## src/rtl/shift_seq_ctrl_if.sv

```systemverilog
// Request/response bundle between the operand-2 sequencer and its client,
// including the combinational register-file read port.
interface shift_seq_ctrl_if #(
  parameter int DATA_W = 32
);
  logic              start;
  logic [31:0]       IR;
  logic              C_in;
  logic [3:0]        rf_addr;
  logic [DATA_W-1:0] rf_data;
  logic [DATA_W-1:0] Q;
  logic              C_out;
  logic              busy;
  logic              done;
  logic              illegal;

  modport master (
    output start, IR, C_in, rf_data,
    input  rf_addr, Q, C_out, busy, done, illegal
  );

  modport slave (
    input  start, IR, C_in, rf_data,
    output rf_addr, Q, C_out, busy, done, illegal
  );
endinterface

```

## src/rtl/shift_seq_ctrl.sv

```systemverilog
// Multi-cycle operand-2 shifter sequencer: decodes the DP IR, reads Rm/Rs, shifts 1 bit/cycle.
// Optional macro SHIFT_CLAMP_EN clamps the loaded count so large shifts finish sooner.
module shift_seq_ctrl #(
  parameter int DATA_W = 32,
  parameter int AMT_W  = 8
) (
  input  logic             clk,
  input  logic             reset_n,
  shift_seq_ctrl_if.slave  bus
);

  localparam logic [1:0] IDLE  = 2'd0;
  localparam logic [1:0] RD_RM = 2'd1;
  localparam logic [1:0] RD_RS = 2'd2;
  localparam logic [1:0] SHIFT = 2'd3;

  localparam logic [1:0] OP_LSL = 2'd0;
  localparam logic [1:0] OP_LSR = 2'd1;
  localparam logic [1:0] OP_ASR = 2'd2;
  localparam logic [1:0] OP_ROR = 2'd3;

`ifdef SHIFT_CLAMP_EN
  localparam bit CLAMP_EN = 1'b1;
`else
  localparam bit CLAMP_EN = 1'b0;
`endif

  // Beyond 33 steps LSL/LSR/ASR results stop changing, and ROR repeats every 32.
  function automatic logic [AMT_W-1:0] eff_count(input logic [1:0] op_sel,
                                                 input logic [AMT_W-1:0] amt);
    logic [AMT_W-1:0] amt_m1;
    amt_m1 = amt - AMT_W'(1);
    if (CLAMP_EN && op_sel == OP_ROR && amt > AMT_W'(32))
      return {{(AMT_W-5){1'b0}}, amt_m1[4:0]} + AMT_W'(1);
    if (CLAMP_EN && op_sel != OP_ROR && amt > AMT_W'(33))
      return AMT_W'(33);
    return amt;
  endfunction

  logic [1:0]        state;
  logic [AMT_W-1:0]  cnt;
  logic [1:0]        op;
  logic              s_q;
  logic              reg_form_q;
  logic              illegal_q;
  logic [3:0]        rs_addr_q;
  logic [DATA_W-1:0] q_r;
  logic              c_out_r;
  logic              busy_r;
  logic              done_r;
  logic              illegal_r;
  logic [3:0]        rf_addr_r;

  logic              imm_form;
  logic              shift_form;
  logic [DATA_W-1:0] step_q;
  logic              step_c;
  logic              unused_ir_bits;

  assign imm_form   = (bus.IR[27:25] == 3'b001);
  assign shift_form = (bus.IR[27:25] == 3'b000) && (!bus.IR[4] || !bus.IR[7]);
  assign unused_ir_bits = ^{bus.IR[31:28], bus.IR[24:21], bus.IR[19:12]};

  // NOTE: every output of an always_comb gets a default first so no latch is inferred.
  always_comb begin
    step_q = q_r;
    step_c = 1'b0;
    case (op)
      OP_LSL: begin
        step_q = {q_r[DATA_W-2:0], 1'b0};
        step_c = q_r[DATA_W-1];
      end
      OP_LSR: begin
        step_q = {1'b0, q_r[DATA_W-1:1]};
        step_c = q_r[0];
      end
      OP_ASR: begin
        step_q = {q_r[DATA_W-1], q_r[DATA_W-1:1]};
        step_c = q_r[0];
      end
      default: begin
        step_q = {q_r[0], q_r[DATA_W-1:1]};
        step_c = q_r[0];
      end
    endcase
  end

  // NOTE: sequential state uses non-blocking assignments so all registers update together.
  always_ff @(posedge clk or negedge reset_n) begin
    if (!reset_n) begin
      state      <= IDLE;
      cnt        <= '0;
      op         <= OP_LSL;
      s_q        <= 1'b0;
      reg_form_q <= 1'b0;
      illegal_q  <= 1'b0;
      rs_addr_q  <= '0;
      q_r        <= '0;
      c_out_r    <= 1'b0;
      busy_r     <= 1'b0;
      done_r     <= 1'b0;
      illegal_r  <= 1'b0;
      rf_addr_r  <= '0;
    end else begin
      case (state)
        IDLE: begin
          done_r <= 1'b0;
          if (bus.start) begin
            busy_r    <= 1'b1;
            illegal_r <= 1'b0;
            s_q       <= bus.IR[20];
            // C_out starts at the incoming carry; shifting steps overwrite it only when S=1.
            c_out_r   <= bus.C_in;
            if (imm_form) begin
              q_r       <= {{(DATA_W-8){1'b0}}, bus.IR[7:0]};
              op        <= OP_ROR;
              cnt       <= eff_count(OP_ROR, {{(AMT_W-5){1'b0}}, bus.IR[11:8], 1'b0});
              illegal_q <= 1'b0;
              state     <= SHIFT;
            end else if (shift_form) begin
              rf_addr_r  <= bus.IR[3:0];
              op         <= bus.IR[6:5];
              reg_form_q <= bus.IR[4];
              rs_addr_q  <= bus.IR[11:8];
              cnt        <= bus.IR[4] ? '0
                          : eff_count(bus.IR[6:5], {{(AMT_W-5){1'b0}}, bus.IR[11:7]});
              illegal_q  <= 1'b0;
              state      <= RD_RM;
            end else begin
              // Unsupported encodings drain through SHIFT with a zero count.
              q_r       <= '0;
              cnt       <= '0;
              illegal_q <= 1'b1;
              state     <= SHIFT;
            end
          end
        end
        RD_RM: begin
          q_r <= bus.rf_data;
          if (reg_form_q) begin
            rf_addr_r <= rs_addr_q;
            state     <= RD_RS;
          end else begin
            state <= SHIFT;
          end
        end
        RD_RS: begin
          cnt   <= eff_count(op, bus.rf_data[AMT_W-1:0]);
          state <= SHIFT;
        end
        default: begin
          if (cnt != '0) begin
            q_r <= step_q;
            if (s_q) c_out_r <= step_c;
            cnt <= cnt - AMT_W'(1);
          end else begin
            done_r    <= 1'b1;
            busy_r    <= 1'b0;
            illegal_r <= illegal_q;
            state     <= IDLE;
          end
        end
      endcase
    end
  end

  assign bus.Q       = q_r;
  assign bus.C_out   = c_out_r;
  assign bus.busy    = busy_r;
  assign bus.done    = done_r;
  assign bus.illegal = illegal_r;
  assign bus.rf_addr = rf_addr_r;

endmodule

```

## src/flat_wrapper.sv

```systemverilog
// flat-port wrapper written by rule: the top's interface ports become plain ports
module shift_seq_ctrl_flat 
#(
  parameter int DATA_W = 32,
  parameter int AMT_W  = 8
)
  (clk, reset_n, bus_start, bus_IR, bus_C_in, bus_rf_data, bus_rf_addr, bus_Q, bus_C_out, bus_busy, bus_done, bus_illegal);
  shift_seq_ctrl_if #(.DATA_W(DATA_W)) bus_i ();
  input  logic clk;
  input  logic reset_n;
  input wire logic [$bits(bus_i.start)-1:0] bus_start;
  input wire logic [$bits(bus_i.IR)-1:0] bus_IR;
  input wire logic [$bits(bus_i.C_in)-1:0] bus_C_in;
  input wire logic [$bits(bus_i.rf_data)-1:0] bus_rf_data;
  output wire logic [$bits(bus_i.rf_addr)-1:0] bus_rf_addr;
  output wire logic [$bits(bus_i.Q)-1:0] bus_Q;
  output wire logic [$bits(bus_i.C_out)-1:0] bus_C_out;
  output wire logic [$bits(bus_i.busy)-1:0] bus_busy;
  output wire logic [$bits(bus_i.done)-1:0] bus_done;
  output wire logic [$bits(bus_i.illegal)-1:0] bus_illegal;
  assign bus_i.start = bus_start;
  assign bus_i.IR = bus_IR;
  assign bus_i.C_in = bus_C_in;
  assign bus_i.rf_data = bus_rf_data;
  assign bus_rf_addr = bus_i.rf_addr;
  assign bus_Q = bus_i.Q;
  assign bus_C_out = bus_i.C_out;
  assign bus_busy = bus_i.busy;
  assign bus_done = bus_i.done;
  assign bus_illegal = bus_i.illegal;
  shift_seq_ctrl #(.DATA_W(DATA_W), .AMT_W(AMT_W)) u_core (.clk(clk), .reset_n(reset_n), .bus(bus_i));
endmodule
```

## config.mk

```make
export PLATFORM = ihp-sg13g2
export DESIGN_NAME = shift_seq_ctrl_flat
export DESIGN_NICKNAME = d
export VERILOG_FILES = /design/src/rtl/shift_seq_ctrl_if.sv /design/src/rtl/shift_seq_ctrl.sv /design/src/flat_wrapper.sv
export SDC_FILE = /design/constraint.sdc
export NUM_CORES = 1
export LEC_CHECK = 0
export BUFFER_PORTS_ARGS = -buffer_cell sg13g2_buf_4
export CAP_MARGIN = 10
export CORE_AREA = 20 20 146 149
export DETAILED_ROUTE_END_ITERATION = 10
export DIE_AREA = 0 0 166 169
export HOLD_SLACK_MARGIN = 0.1
export PLACE_DENSITY_LB_ADDON = 0.2
export SLEW_MARGIN = 25
export SYNTH_ARGS = -nofsm -noshare
export SYNTH_HDL_FRONTEND = slang
export SYNTH_SLANG_ARGS = --single-unit
```

## constraint.sdc

```tcl
create_clock -name clk -period 2.82 [get_ports clk]
set_input_delay 0.141 -clock clk [delete_from_list [all_inputs] [get_ports clk]]
set_output_delay 0.141 -clock clk [all_outputs]
set_load 0.01 [all_outputs]
```

---- Word level (Yosys, flattened, before mapping) ----
Cells that the tools add are included.
word-level totals
  output and inout port bits .............. 40
  input bits .............................. 68
  bits in registers ....................... 59
operators by class
  equality and inequality tests ........... 13
  bitwise gates (word level) .............. 4
  reduce and logical (&&, ||, !) cells .... 26
  add/subtract/negate cells ............... 1
  mux-type cells .......................... 40
operators with widths
  kind                   number
  $pmux W32 S3           2
  $mux W32               4
  $mux W8                4
  $pmux W8 S3            1
  $mux W4                4
  $mux W1                12
  $mux W2                6
  $reduce_and A4 Y1      3
  $reduce_and A5 Y1      2
  $reduce_and A3 Y1      3
  $pmux W1 S2            4
  $pmux W4 S2            1
  $reduce_bool A2 Y1     4
  $reduce_bool A8 Y1     1
  $sub A8 B1 Y8 const B  1
  $ne A2 B2 Y1 const B   3
  $pmux W2 S3            1
  $reduce_and A2 Y1      3
  $reduce_bool A3 Y1     2
  $mux W5                1
  $eq A2 B1 Y1 const B   2
  $eq A2 B2 Y1 const B   2
  $logic_not A2 Y1       2
  $ne A2 B1 Y1 const B   2
  other kinds (10)       14

---- Depth between registers and ports, before layout ----
Gate-level depths: netlist (run 1).
  depth after elaboration ................. 7
  gate-level depth with buffers ........... 8
  depth with buffers taken out ............ 5

---- Worst setup path after synthesis (run 1) ----
No wires, ideal clock.
  path kind ............................... register -> register
  start ................................... register u_core.cnt[0]
  end ..................................... register u_core.q_r[7], in the netlist u_core.bus.Q[7]
  buffers on the path ..................... 1
  cell stages (with the launch flop) ...... 6
  setup slack ............................. 1.623 ns
  arrival time ............................ 1.074 ns
  data required time ...................... 2.697 ns
  clock period less this slack ............ 1.197 ns
  cells stage by stage .................... dfrbpq_1 nor3_2 nand4_1 a22oi_1 buf_8 mux2_2
between the ends
  word-level cells in the longest chain between the ends .. 3
ends and longest elaborated chain
  element                       RTL line               text
  from (decl)                   shift_seq_ctrl.sv:41   logic [AMT_W-1:0] cnt;
  from (signal assigned)        shift_seq_ctrl.sv:117  cnt <= eff_count(OP_ROR, {{(AMT_W-5){1'b0}}, bus.IR[11:8], 1'b0});
  from (signal assigned)        shift_seq_ctrl.sv:125  cnt <= bus.IR[4] ? '0
  from (signal assigned)        shift_seq_ctrl.sv:148  cnt <= eff_count(op, bus.rf_data[AMT_W-1:0]);
  $reduce_bool A8 Y1            shift_seq_ctrl.sv:152  if (cnt != '0) begin
  $reduce_bool A3 Y1 (no line)  -
  $reduce_and A4 Y1 (no line)   -
  to (signal assigned)          shift_seq_ctrl.sv:115  q_r <= {{(DATA_W-8){1'b0}}, bus.IR[7:0]};
  to (signal assigned)          shift_seq_ctrl.sv:139  q_r <= bus.rf_data;
  to (signal assigned)          shift_seq_ctrl.sv:153  q_r <= step_q;
  to (decl)                     shift_seq_ctrl.sv:47   logic [DATA_W-1:0] q_r;
No other way between the ends.
A chain may end at the register's enable or synchronous reset.

---- Worst setup path after layout (run 1) ----
  start ................................... register u_core.cnt[0]
  end ..................................... register u_core.q_r[20], in the netlist u_core.bus.Q[20]
The elaborated chain is that of the path after synthesis.

==> key figures, run 1 <==
Detailed routing
  – Vias/cell: about 6.1
  – Residual DRC: 0
  – Routed Antenna Nets: 0
  – Via count: 3,258
  – Final WL: ~15 mm
  – Pre-antenna DRT Iters: 4
  – DRT iter0 DRCs: 171
  – Per-cell routed wire length: between 20 and 30 um

Timing
  – Fin crit period: 1.88 ns
  – Fmax: between 500 and 600 MHz
  – Max-fanout violation count: 1
  – Setup ws final: about 0.94 ns
  – Final-report hold violation count: 0
  – Slew @ Worst Pin: 0.458 ns
  – Setup violations, final: 0
  – Max Slew Vio Count: 0
  – Clock Skews: 0.00257 ns
  – RSZ-0062 raised after global routing: no
  – Max transition margin: 81.7%
  – Crit share post-route: 66.5%
  – Sum Neg Setup Slack: 0 ns

Synthesis
  – Most area-consuming cells after synthesis: dfrbpq_1 47%, mux2_1 12%, o21ai_1 7.3%
  – Cell variety after synth: 29
  – Syn avg cell area: 17.1 sq um
  – #FFs+latches synth: 59
  – Synthesized Nets: 430
  – Synth area leader: dfrbpq_1
  – Cell Area, Synth: 0.00619 sq mm
  – Primary FF master, synth: dfrbpq_1
  – Post-synthesis cell count: 362
  – Ys Warns: 1
  – Top cell type's share of synthesized area: 46.7%
  – Sequential area share after synthesis: 46.7%

Clock network
  – Clock sinks: 59
  – CTS tree: built
  – Longest Clk Path Bufs: 2
  – Cts bufs inserted: 17
  – Worst skew pair latency: ~0.33 ns
  – Worst-path clk slew: 0.03 ns
  – # resized after CTS: 0
  – H-tree level count: 4
  – Post-CTS Setup Bufs: 0
  – Clk root buf: buf_4

Global route
  – Antenna violations before repair: 0
  – GRT Overall Usage: 7.25%
  – Grt Metal3 use: approximately an eighth
  – Metal2 GRT Util: 17.9%
  – First-pass GRT wire length: 23.1 mm
  – Total grt overflow: 0
  – Global-route Metal4 utilization: less than 1%
  – Vias in the first global route: roughly 3.4k
  – Largest net degree at the start of global routing: 17
  – Most Crowded Layer GR: Metal2

Layout
  – Fin nets: 601
  – Fin util: 55.0%
  – Post-route design area: about 0.0086 sq mm
  – Final non-filler cell total: 536
  – Area Overhead vs Synth: 39.4%
  – N_diodes: 0
  – Ratio of cells with drive above 1 in the final layout: 21.3%

Die
  – Initial Utilization: 39.4%
  – # rows: 33
  – Die Y: roughly 170 um
  – Die Footprint: 0.0281 sq mm
  – N_taps: 0
  – Ports: ~110
  – Die width: 166 um
  – Core ar.: between 0.015 and 0.02 sq mm

Critical path
  – Slowest CP cell: nand4_1
  – CP Buf/Inv Count: 3
  – Worst reg2reg path depth: 8
  – Critical-path maximum fanout: 8
  – Cell Chain, Critical Path: nor3_2 -> nand4_1 -> a22oi_1 -> buf_1 -> buf_1 -> buf_1 -> nand2_1 -> o21ai_1
  – Delay-heaviest family, CP: simple AND/OR/NAND/NOR gates
  – Reg-to-reg critical path endpoint: u_core.bus.Q[20]
  – Critical Path Most Common Cell: buf_1
  – CP max stage delay: approximately 0.34 ns
  – Worst setup path class: reg -> reg
  – Nature of the critical path startpoint: register
  – Reg2Reg Setup Slack: 0.94 ns
  – CP required: 3.02 ns
  – Reg2reg start: u_core.cnt[0]
  – Arrival time of the worst setup path: 2.08 ns
  – Setup crit end kind: register

Job
  – Maxcap violations: 0

Min path
  – Hold/Removal Path Class: in -> reg
  – Worst Hold End: u_core.op[0]
  – Hold path depth: 4
  – Hold path startpoint: bus_IR[7]

Placed design
  – Placed inst area: 0.00740 sq mm
  – Pre-CTS setup slack: 0.939 ns
  – GPL Wtd Cong: 0.549
  – Port Buffers: 91
  – Placed insts: roughly 470
  – Hpwl dp: 11.3 mm

Run status
  – Status: finished with violations
  – Failing checks: fanout limit

Power
  – PwrDens: 404 mW/mm^2
  – Lkg Pwr: 512 nW
  – VDD IR max: 9.31 mV
worst min-delay path: cells and delay by family:
kind / cells / cell delay, ns
AND/OR/NAND/NOR: 2 / 0.14
buffers and inverters: 1 / 0.08
AO/OA/AOI/OAI: 1 / 0.08
report_power, final:
group	switching [mW]	internal, mW	total, mW
Sequential	0.189	1.54	1.73
Clock	0.242	0.432	0.674
Combinational	0.469	0.604	1.07
through the flow:
stage | total power, mW | hold WS (ns)
floorplan | 2.39 | 0.238
global placement | 2.74 | 0.297
detailed placement | 2.76 | 0.305
CTS | 3.51 | 0.116
global route | 3.68 | 0.131
finish | 3.48 | 0.132
cells in the final DEF, fill, tap and decap left out, drive strengths merged:
cell         count
a21o             4
a21oi           20
a221oi           9
a22oi           32
and2             3
and3             2
buf            146
dfrbpq          59
dlygate4sd3     49
inv             18
mux2            43
nand2           52
nand2b           5
nand3            8
nand3b           4
nand4            4
nor2            17
nor2b            2
nor3             3
nor4             3
o21ai           50
or2              1
or3              1
xor2             1
cell usage after synthesis, types with 2 or more instances:
cell	instances
dfrbpq_1	59
nand2_1	51
o21ai_1	50
mux2_1	40
a22oi_1	32
a21oi_1	20
nor2_1	17
inv_1	13
buf_1	12
a221oi_1	9
nand3_1	8
buf_2	7
nand2b_1	5
a21o_1	4
buf_8	4
nand3b_1	4
nand4_1	4
and2_1	3
buf_16	3
mux2_2	3
nor4_1	3
and3_1	2
nor2b_1	2
nor3_1	2
timing repair:
action                                 4_1_cts  5_1_grt
endpoints found under the hold margin       47        0
setup endpoints to repair                    0        0
hold buffers                                49        0
flip-flops by register name, indices dropped and copies added (netlist names):
name,flops
u_core.bus.C_out,1
u_core.bus.Q,32
u_core.bus.busy,1
u_core.bus.done,1
u_core.bus.illegal,1
u_core.bus.rf_addr,4
u_core.cnt,8
u_core.illegal_q,1
u_core.op,2
u_core.reg_form_q,1
u_core.rs_addr_q,4
u_core.s_q,1
u_core.state,2
cells by family (layout without fill, tap and decap cells):
kind of cell	count (synthesis)	after routing	share of synthesized area, %
AOI/OAI and AO/OA	115	115	18.8
and+or+nand+nor	105	105	14.2
DFF	59	59	46.7
muxes	43	43	12.7
buffers and inverters	39	213	7.31
xor gates and xnor gates	1	1	0.235
per-layer routing:
| layer | vias to the layer above | routed length (um) |
|---|---|---|
| Metal1 | 1701 | - |
| Metal2 | 1475 | 7470 |
| Metal3 | 82 | 6790 |
| Metal4 | 0 | 467 |
| Metal5 | - | 0 |
worst max-delay path by stage:
stage,slack [ns],end,startpoint,depth (start not counted)
3_5_place_dp,0.94,u_core.bus.Q[23],u_core.cnt[0],8
4_1_cts,0.92,u_core.bus.Q[22],u_core.cnt[0],8
6_report,0.94,u_core.bus.Q[20],u_core.cnt[0],8
3_3_place_gp,0.95,u_core.bus.Q[23],u_core.cnt[0],8
5_1_grt,0.72,u_core.bus.Q[20],u_core.cnt[0],8
2_1_floorplan,1.62,u_core.bus.Q[7],u_core.cnt[0],5
layout make-up:
cell class	instances	area (sq um)
Sequential cell	59	2890
Multi-Input combinational cell	264	2840
Clock inverter	5	27.2
Timing Repair Buffer	178	2400
Inverter	13	70.8
Fill cell	852	7070
Clock buffer	17	392
No activity file was read; power rests on OpenSTA's default activity.
==> run 2: changes to the inputs <==
==> constraint.sdc (replaced) <==
create_clock -name clk -period 1.75 [get_ports clk]
set_input_delay 0.0875 -clock clk [delete_from_list [all_inputs] [get_ports clk]]
set_output_delay 0.0875 -clock clk [all_outputs]
set_load 0.01 [all_outputs]
==> run 2 against run 1 <==
Against the previous run: fmax up 18%; largest cell class unchanged; highest routed layer unchanged; routed wire length up 0.22%; sequential share of layout area down 0.81 points; the run still ends with fanout limit unresolved.
==> key figures, run 2 (synthesis gave the netlist of run 1 again) <==
Run status
  – Failing checks: fanout limit
  – Status: finished with violations

Critical path
  – Cell Chain, Critical Path: buf_1 -> nand2b_1 -> nor4_2 -> nand2_2 -> nor2_1 -> a21oi_1 -> dlygate4sd3_1
  – CP max stage delay: a little under 0.4 ns
  – Critical-path maximum fanout: 8
  – Arrival time of the worst setup path: 1.80 ns
  – Setup crit start: u_core.state[1]
  – CP required: 1.96 ns
  – Setup crit end kind: register
  – Worst setup path class: reg -> reg
  – Slowest CP cell: dlygate4sd3_1
  – Reg2reg start: u_core.state[1]
  – Nature of the critical path startpoint: register

Clock network
  – Longest Clk Path Bufs: 2
  – Clk root buf: buf_4
  – CTS tree: built
  – Cts bufs inserted: 17
  – H-tree level count: 4
  – Worst skew pair latency: 0.33 ns
  – Clock sinks: 59
  – Worst-path clk slew: roughly 0.03 ns
  – Post-CTS Setup Bufs: 0

Layout
  – FILL cells: between 800 and 900
  – Area Overhead vs Synth: 42.8%
  – Most frequent cells in the layout: 92 x buf_4, 59 x dfrbpq_1, 54 x dlygate4sd3_1, 51 x nand2_1, 50 x o21ai_1
  – Ratio of cells with drive above 1 in the final layout: 21.7%
  – Fin nets: roughly 620
  – Post-route design area: between 0.008 and 0.009 sq mm
  – N_diodes: 0
  – Max reg flops: 32
  – Commonest non-fill, non-tap cell in the layout: buf_4

Detailed routing
  – Final WL: around 15 mm
  – Pre-antenna DRT Iters: 4
  – Per-cell routed wire length: around 27 um
  – Via count: 3,323
  – Vias/cell: between 5 and 6
  – Routed Antenna Nets: 0
  – DRT iter0 DRCs: 122
  – Residual DRC: 0

Global route
  – First-pass GRT wire length: about 23 mm
  – Antenna violations before repair: 0
  – Vias in the first global route: 3,541
  – Total grt overflow: 0
  – Largest net degree at the start of global routing: 17
  – GRT Overall Usage: approximately 7.2%

Timing
  – Crit share post-route: 90.9%
  – Setup violations, final: 0
  – Fmax: 628 MHz
  – Fin crit period: 1.59 ns
  – Clock Skews: 0.00290 ns
  – Max transition margin: roughly 83%
  – Max Slew Vio Count: 0
  – Final-report hold violation count: 0
  – Max-fanout violation count: 1
  – RSZ-0062 raised after global routing: no
  – Worst hold slack: between 0.1 and 0.15 ns
  – Slew @ Worst Pin: 0.437 ns
  – Sum Neg Setup Slack: 0 ns

Die
  – # rows: 33
  – Die Footprint: approximately 0.028 sq mm
  – Die Y: 169 um
  – Initial Utilization: 39.4%
  – N_taps: 0
  – Ports: 108
  – Core ar.: 0.0157 sq mm
  – Die width: 166 um

Placed design
  – GPL Wtd Cong: ~0.55
  – Placed inst area: 0.00752 sq mm
  – Port Buffers: 91
  – Hpwl dp: 11.4 mm

Power
  – Lkg Pwr: around 500 nW
  – Total power: 5.68 mW
  – VDD IR max: about 7.5 mV
  – PwrDens: roughly 640 mW/mm^2

Min path
  – Hold path startpoint: bus_IR[7]
  – Hold/Removal Path Class: in -> reg

Job
  – Maxcap violations: 0
## run 2: per-stage QoR
stage	instances	worst slack, ns	utilization [%]
after detailed placement	478	0.341	47.9
final	554	0.159	56.3
after floorplan	362	0.553	-
after global placement	478	0.340	47.9
after CTS	554	0.0786	56.2
after global routing	554	0.0383	56.3
## run 2: power by group
part,switching [mW],internal (mW),total (mW)
Sequential,0.310,2.49,2.80
Clock,0.393,0.695,1.09
Combinational,0.772,1.02,1.79
Total,1.48,4.20,5.68
## run 2: worst paths after layout
path	slack, ns	to	depth (start not counted)
worst min-delay path	0.13	u_core.illegal_q	5
worst max register to register	0.16	u_core.op[0]	7
worst min register to register	0.31	u_core.bus.done	2
min in group asynchronous	0.34	u_core.bus.done	2
worst max-delay path	0.16	u_core.op[0]	7
max in group asynchronous	0.89	u_core.bus.rf_addr[1]	4
## run 2: timing repair
item                                    4_1_cts  5_1_grt
gates resized for setup                       0        2
hold buffers                                 54        0
endpoints found under the setup margin        0        2
hold endpoints to repair                     59        0
## run 2: final cells by class
class / instances / area, sq um / share of cell area (%)
clock buffers: 17 / 392 / 4.44
inverters: 13 / 70.8 / 0.801
multi-input cells: 264 / 2860 / 32.4
flip-flops and latches: 59 / 2890 / 32.7
repair buffers: 196 / 2590 / 29.4
clock inverters: 5 / 27.2 / 0.308
## run 2: worst max-delay path, delay by kind of cell, from the launching register on
kind / cells / cell delay [ns]
buffers and inverters: 2 / 0.54
AND/OR/NAND/NOR: 4 / 0.64
flip-flops: 1 / 0.24
AO/OA/AOI/OAI: 1 / 0.05
## run 2: layer usage
metal	up-vias	GRT usage (%)	part of all wire [%]	wire length [um]
Metal1	1743	-	-	-
Metal2	1514	18.0	52	7730
Metal3	66	11.7	45	6700
Metal4	0	0	2.2	325
Metal5	-	0	0	0
==> run 3: changes to the inputs <==
==> constraint.sdc (replaced) <==
create_clock -name clk -period 1.6 [get_ports clk]
set_input_delay 0.08 -clock clk [delete_from_list [all_inputs] [get_ports clk]]
set_output_delay 0.08 -clock clk [all_outputs]
set_load 0.01 [all_outputs]
==> run 3 against run 2 <==
Against the previous run: the run still ends with fanout limit unresolved; power up 9.5%; register-to-register slack got worse by 0.06 ns; die area unchanged; largest power group unchanged.
==> key figures, run 3 (synthesis gave the netlist of run 1 again) <==
Die
  – Initial Utilization: 39.4%
  – # rows: 33
  – Die width: 166 um
  – N_taps: 0
  – Core ar.: 0.0157 sq mm
  – Die Footprint: 0.0281 sq mm
  – Ports: 108
  – Die Y: 169 um

Global route
  – Global-route Metal4 utilization: 0%
  – Antenna violations before repair: 0
  – GRT Overall Usage: 7.44%
  – Metal2 GRT Util: 18.7%
  – Grt Metal3 use: 11.9%
  – First-pass GRT wire length: 23.7 mm
  – Vias in the first global route: approximately 3.5k
  – Total grt overflow: 0
  – Largest net degree at the start of global routing: 17
  – Most Crowded Layer GR: Metal2

Clock network
  – Worst skew pair latency: roughly 0.33 ns
  – Clk root buf: buf_4
  – CTS tree: built
  – H-tree level count: 4
  – Clock sinks: 59
  – Post-CTS Setup Bufs: 0
  – Longest Clk Path Bufs: 2
  – Worst-path clk slew: approximately 0.03 ns
  – Cts bufs inserted: 17

Timing
  – Max Slew Vio Count: 0
  – Fmax: 666 MHz
  – Crit share post-route: 93.8%
  – Sum Neg Setup Slack: 0 ns
  – Setup violations, final: 0
  – Clock Skews: 0.00436 ns
  – Setup ws final: 0.0986 ns
  – Max transition margin: between 80% and 90%
  – Slew @ Worst Pin: 0.412 ns
  – Fin crit period: around 1.5 ns
  – RSZ-0062 raised after global routing: no
  – Max-fanout violation count: 1
  – Final-report hold violation count: 0

Layout
  – Max reg flops: 32
  – Sequential Area: roughly 0.0029 sq mm
  – FILL cells: about 860
  – N_diodes: 0
  – Commonest non-fill, non-tap cell in the layout: buf_4
  – Most frequent cells in the layout: 92 x buf_4, 59 x dfrbpq_1, 53 x dlygate4sd3_1, 51 x nand2_1, 50 x o21ai_1
  – Area of the multi-input gates: 0.00285 sq mm
  – Ratio of cells with drive above 1 in the final layout: 23.1%
  – Area Overhead vs Synth: 42.6%
  – Post-route design area: 0.00882 sq mm
  – Fin nets: between 600 and 700

Critical path
  – CP max stage delay: ~0.42 ns
  – Critical-path maximum fanout: 7
  – CP Buf/Inv Count: 3
  – Slowest CP cell: dlygate4sd3_1
  – CP required: ~1.8 ns
  – Worst setup path class: reg -> reg
  – Nature of the critical path startpoint: register
  – Critical Path Most Common Cell: buf_1
  – Cell Chain, Critical Path: buf_1 -> nor2_2 -> buf_1 -> a221oi_1 -> dlygate4sd3_1 -> o21ai_1
  – Delay-heaviest family, CP: buffers and inverters
  – Arrival time of the worst setup path: 1.71 ns
  – Setup crit end kind: register

Placed design
  – Placed inst area: 0.00753 sq mm
  – GPL Wtd Cong: 0.544
  – Pre-CTS setup slack: around 0.23 ns
  – Port Buffers: 91
  – Hpwl dp: approximately 11 mm

Run status
  – Failing checks: fanout limit
  – Status: finished with violations

Detailed routing
  – Vias/cell: between 6 and 7
  – Final WL: between 10 and 15 mm
  – Per-cell routed wire length: 27.0 um
  – DRT iter0 DRCs: 188
  – Residual DRC: 0
  – Routed Antenna Nets: 0
  – Via count: 3,334
  – Pre-antenna DRT Iters: 4

Power
  – PwrDens: 705 mW/mm^2
  – VDD IR max: 11.8 mV
  – Lkg Pwr: 503 nW
  – Total power: 6.22 mW

Job
  – Maxcap violations: 0

Min path
  – Hold/Removal Path Class: in -> reg
run 3: changes by cell type in the layout (fill, tap and decap cells not counted):
cell / change
buf_1: -7
nor4_1: +1
nor4_2: -1
nor2_2: +1
dlygate4sd3_1: -1
and3_1: -1
nor2_1: -1
buf_2: +7
and3_2: +1
run 3: tightest hold or removal path: cells and delay by family:
family	cells	cell delay (ns)
buf+inv	1	0.08
compound gates	1	0.06
simple gates	2	0.20
run 3: area by class of cell:
type                       count  share of cell area, %
sequential                    59                   32.8
multi-input combinational    264                   32.3
clock buffer                  17                   4.44
inverter                      13                  0.802
clock inverter                 5                  0.309
timing repair buffer         195                   29.4
run 3: worst paths after layout:
kind                                  from                to  slack [ns]  cells after the start
hold / removal                  bus_IR[25]   u_core.state[1]        0.16                      4
setup reg to reg           u_core.state[1]   u_core.bus.Q[2]         0.1                      6
setup / recovery           u_core.state[1]   u_core.bus.Q[2]         0.1                      6
hold reg to reg            u_core.bus.done   u_core.bus.done        0.31                      2
max in group asynchronous          reset_n  u_core.bus.Q[27]        0.80                      4
min in group asynchronous          reset_n   u_core.bus.busy        0.33                      2
run 3: metrics by stage:
step	hold slack [ns]	utilization, %	instances
floorplan	0.177	-	362
global placement	0.270	48.0	478
detailed placement	0.275	48.0	478
CTS	0.145	56.2	553
global route	0.171	56.2	553
finish	0.161	56.2	553
run 3: what timing repair did:
item                                    in CTS  in global routing
resized for setup                            0                  3
endpoints found under the setup margin       0                  3
hold endpoints to repair                    59                  0
hold buffers                                53                  0
run 3: layer usage:
| layer | up-vias | wire (um) |
|---|---|---|
| Metal5 | - | 0 |
| Metal4 | 0 | 382 |
| Metal2 | 1501 | 7810 |
| Metal1 | 1736 | - |
| Metal3 | 97 | 6760 |
run 3: power breakdown:
group          internal [mW]  switching [mW]
logic                   1.12           0.838
clock network          0.761           0.442
registers               2.72           0.337
total                   4.60            1.62
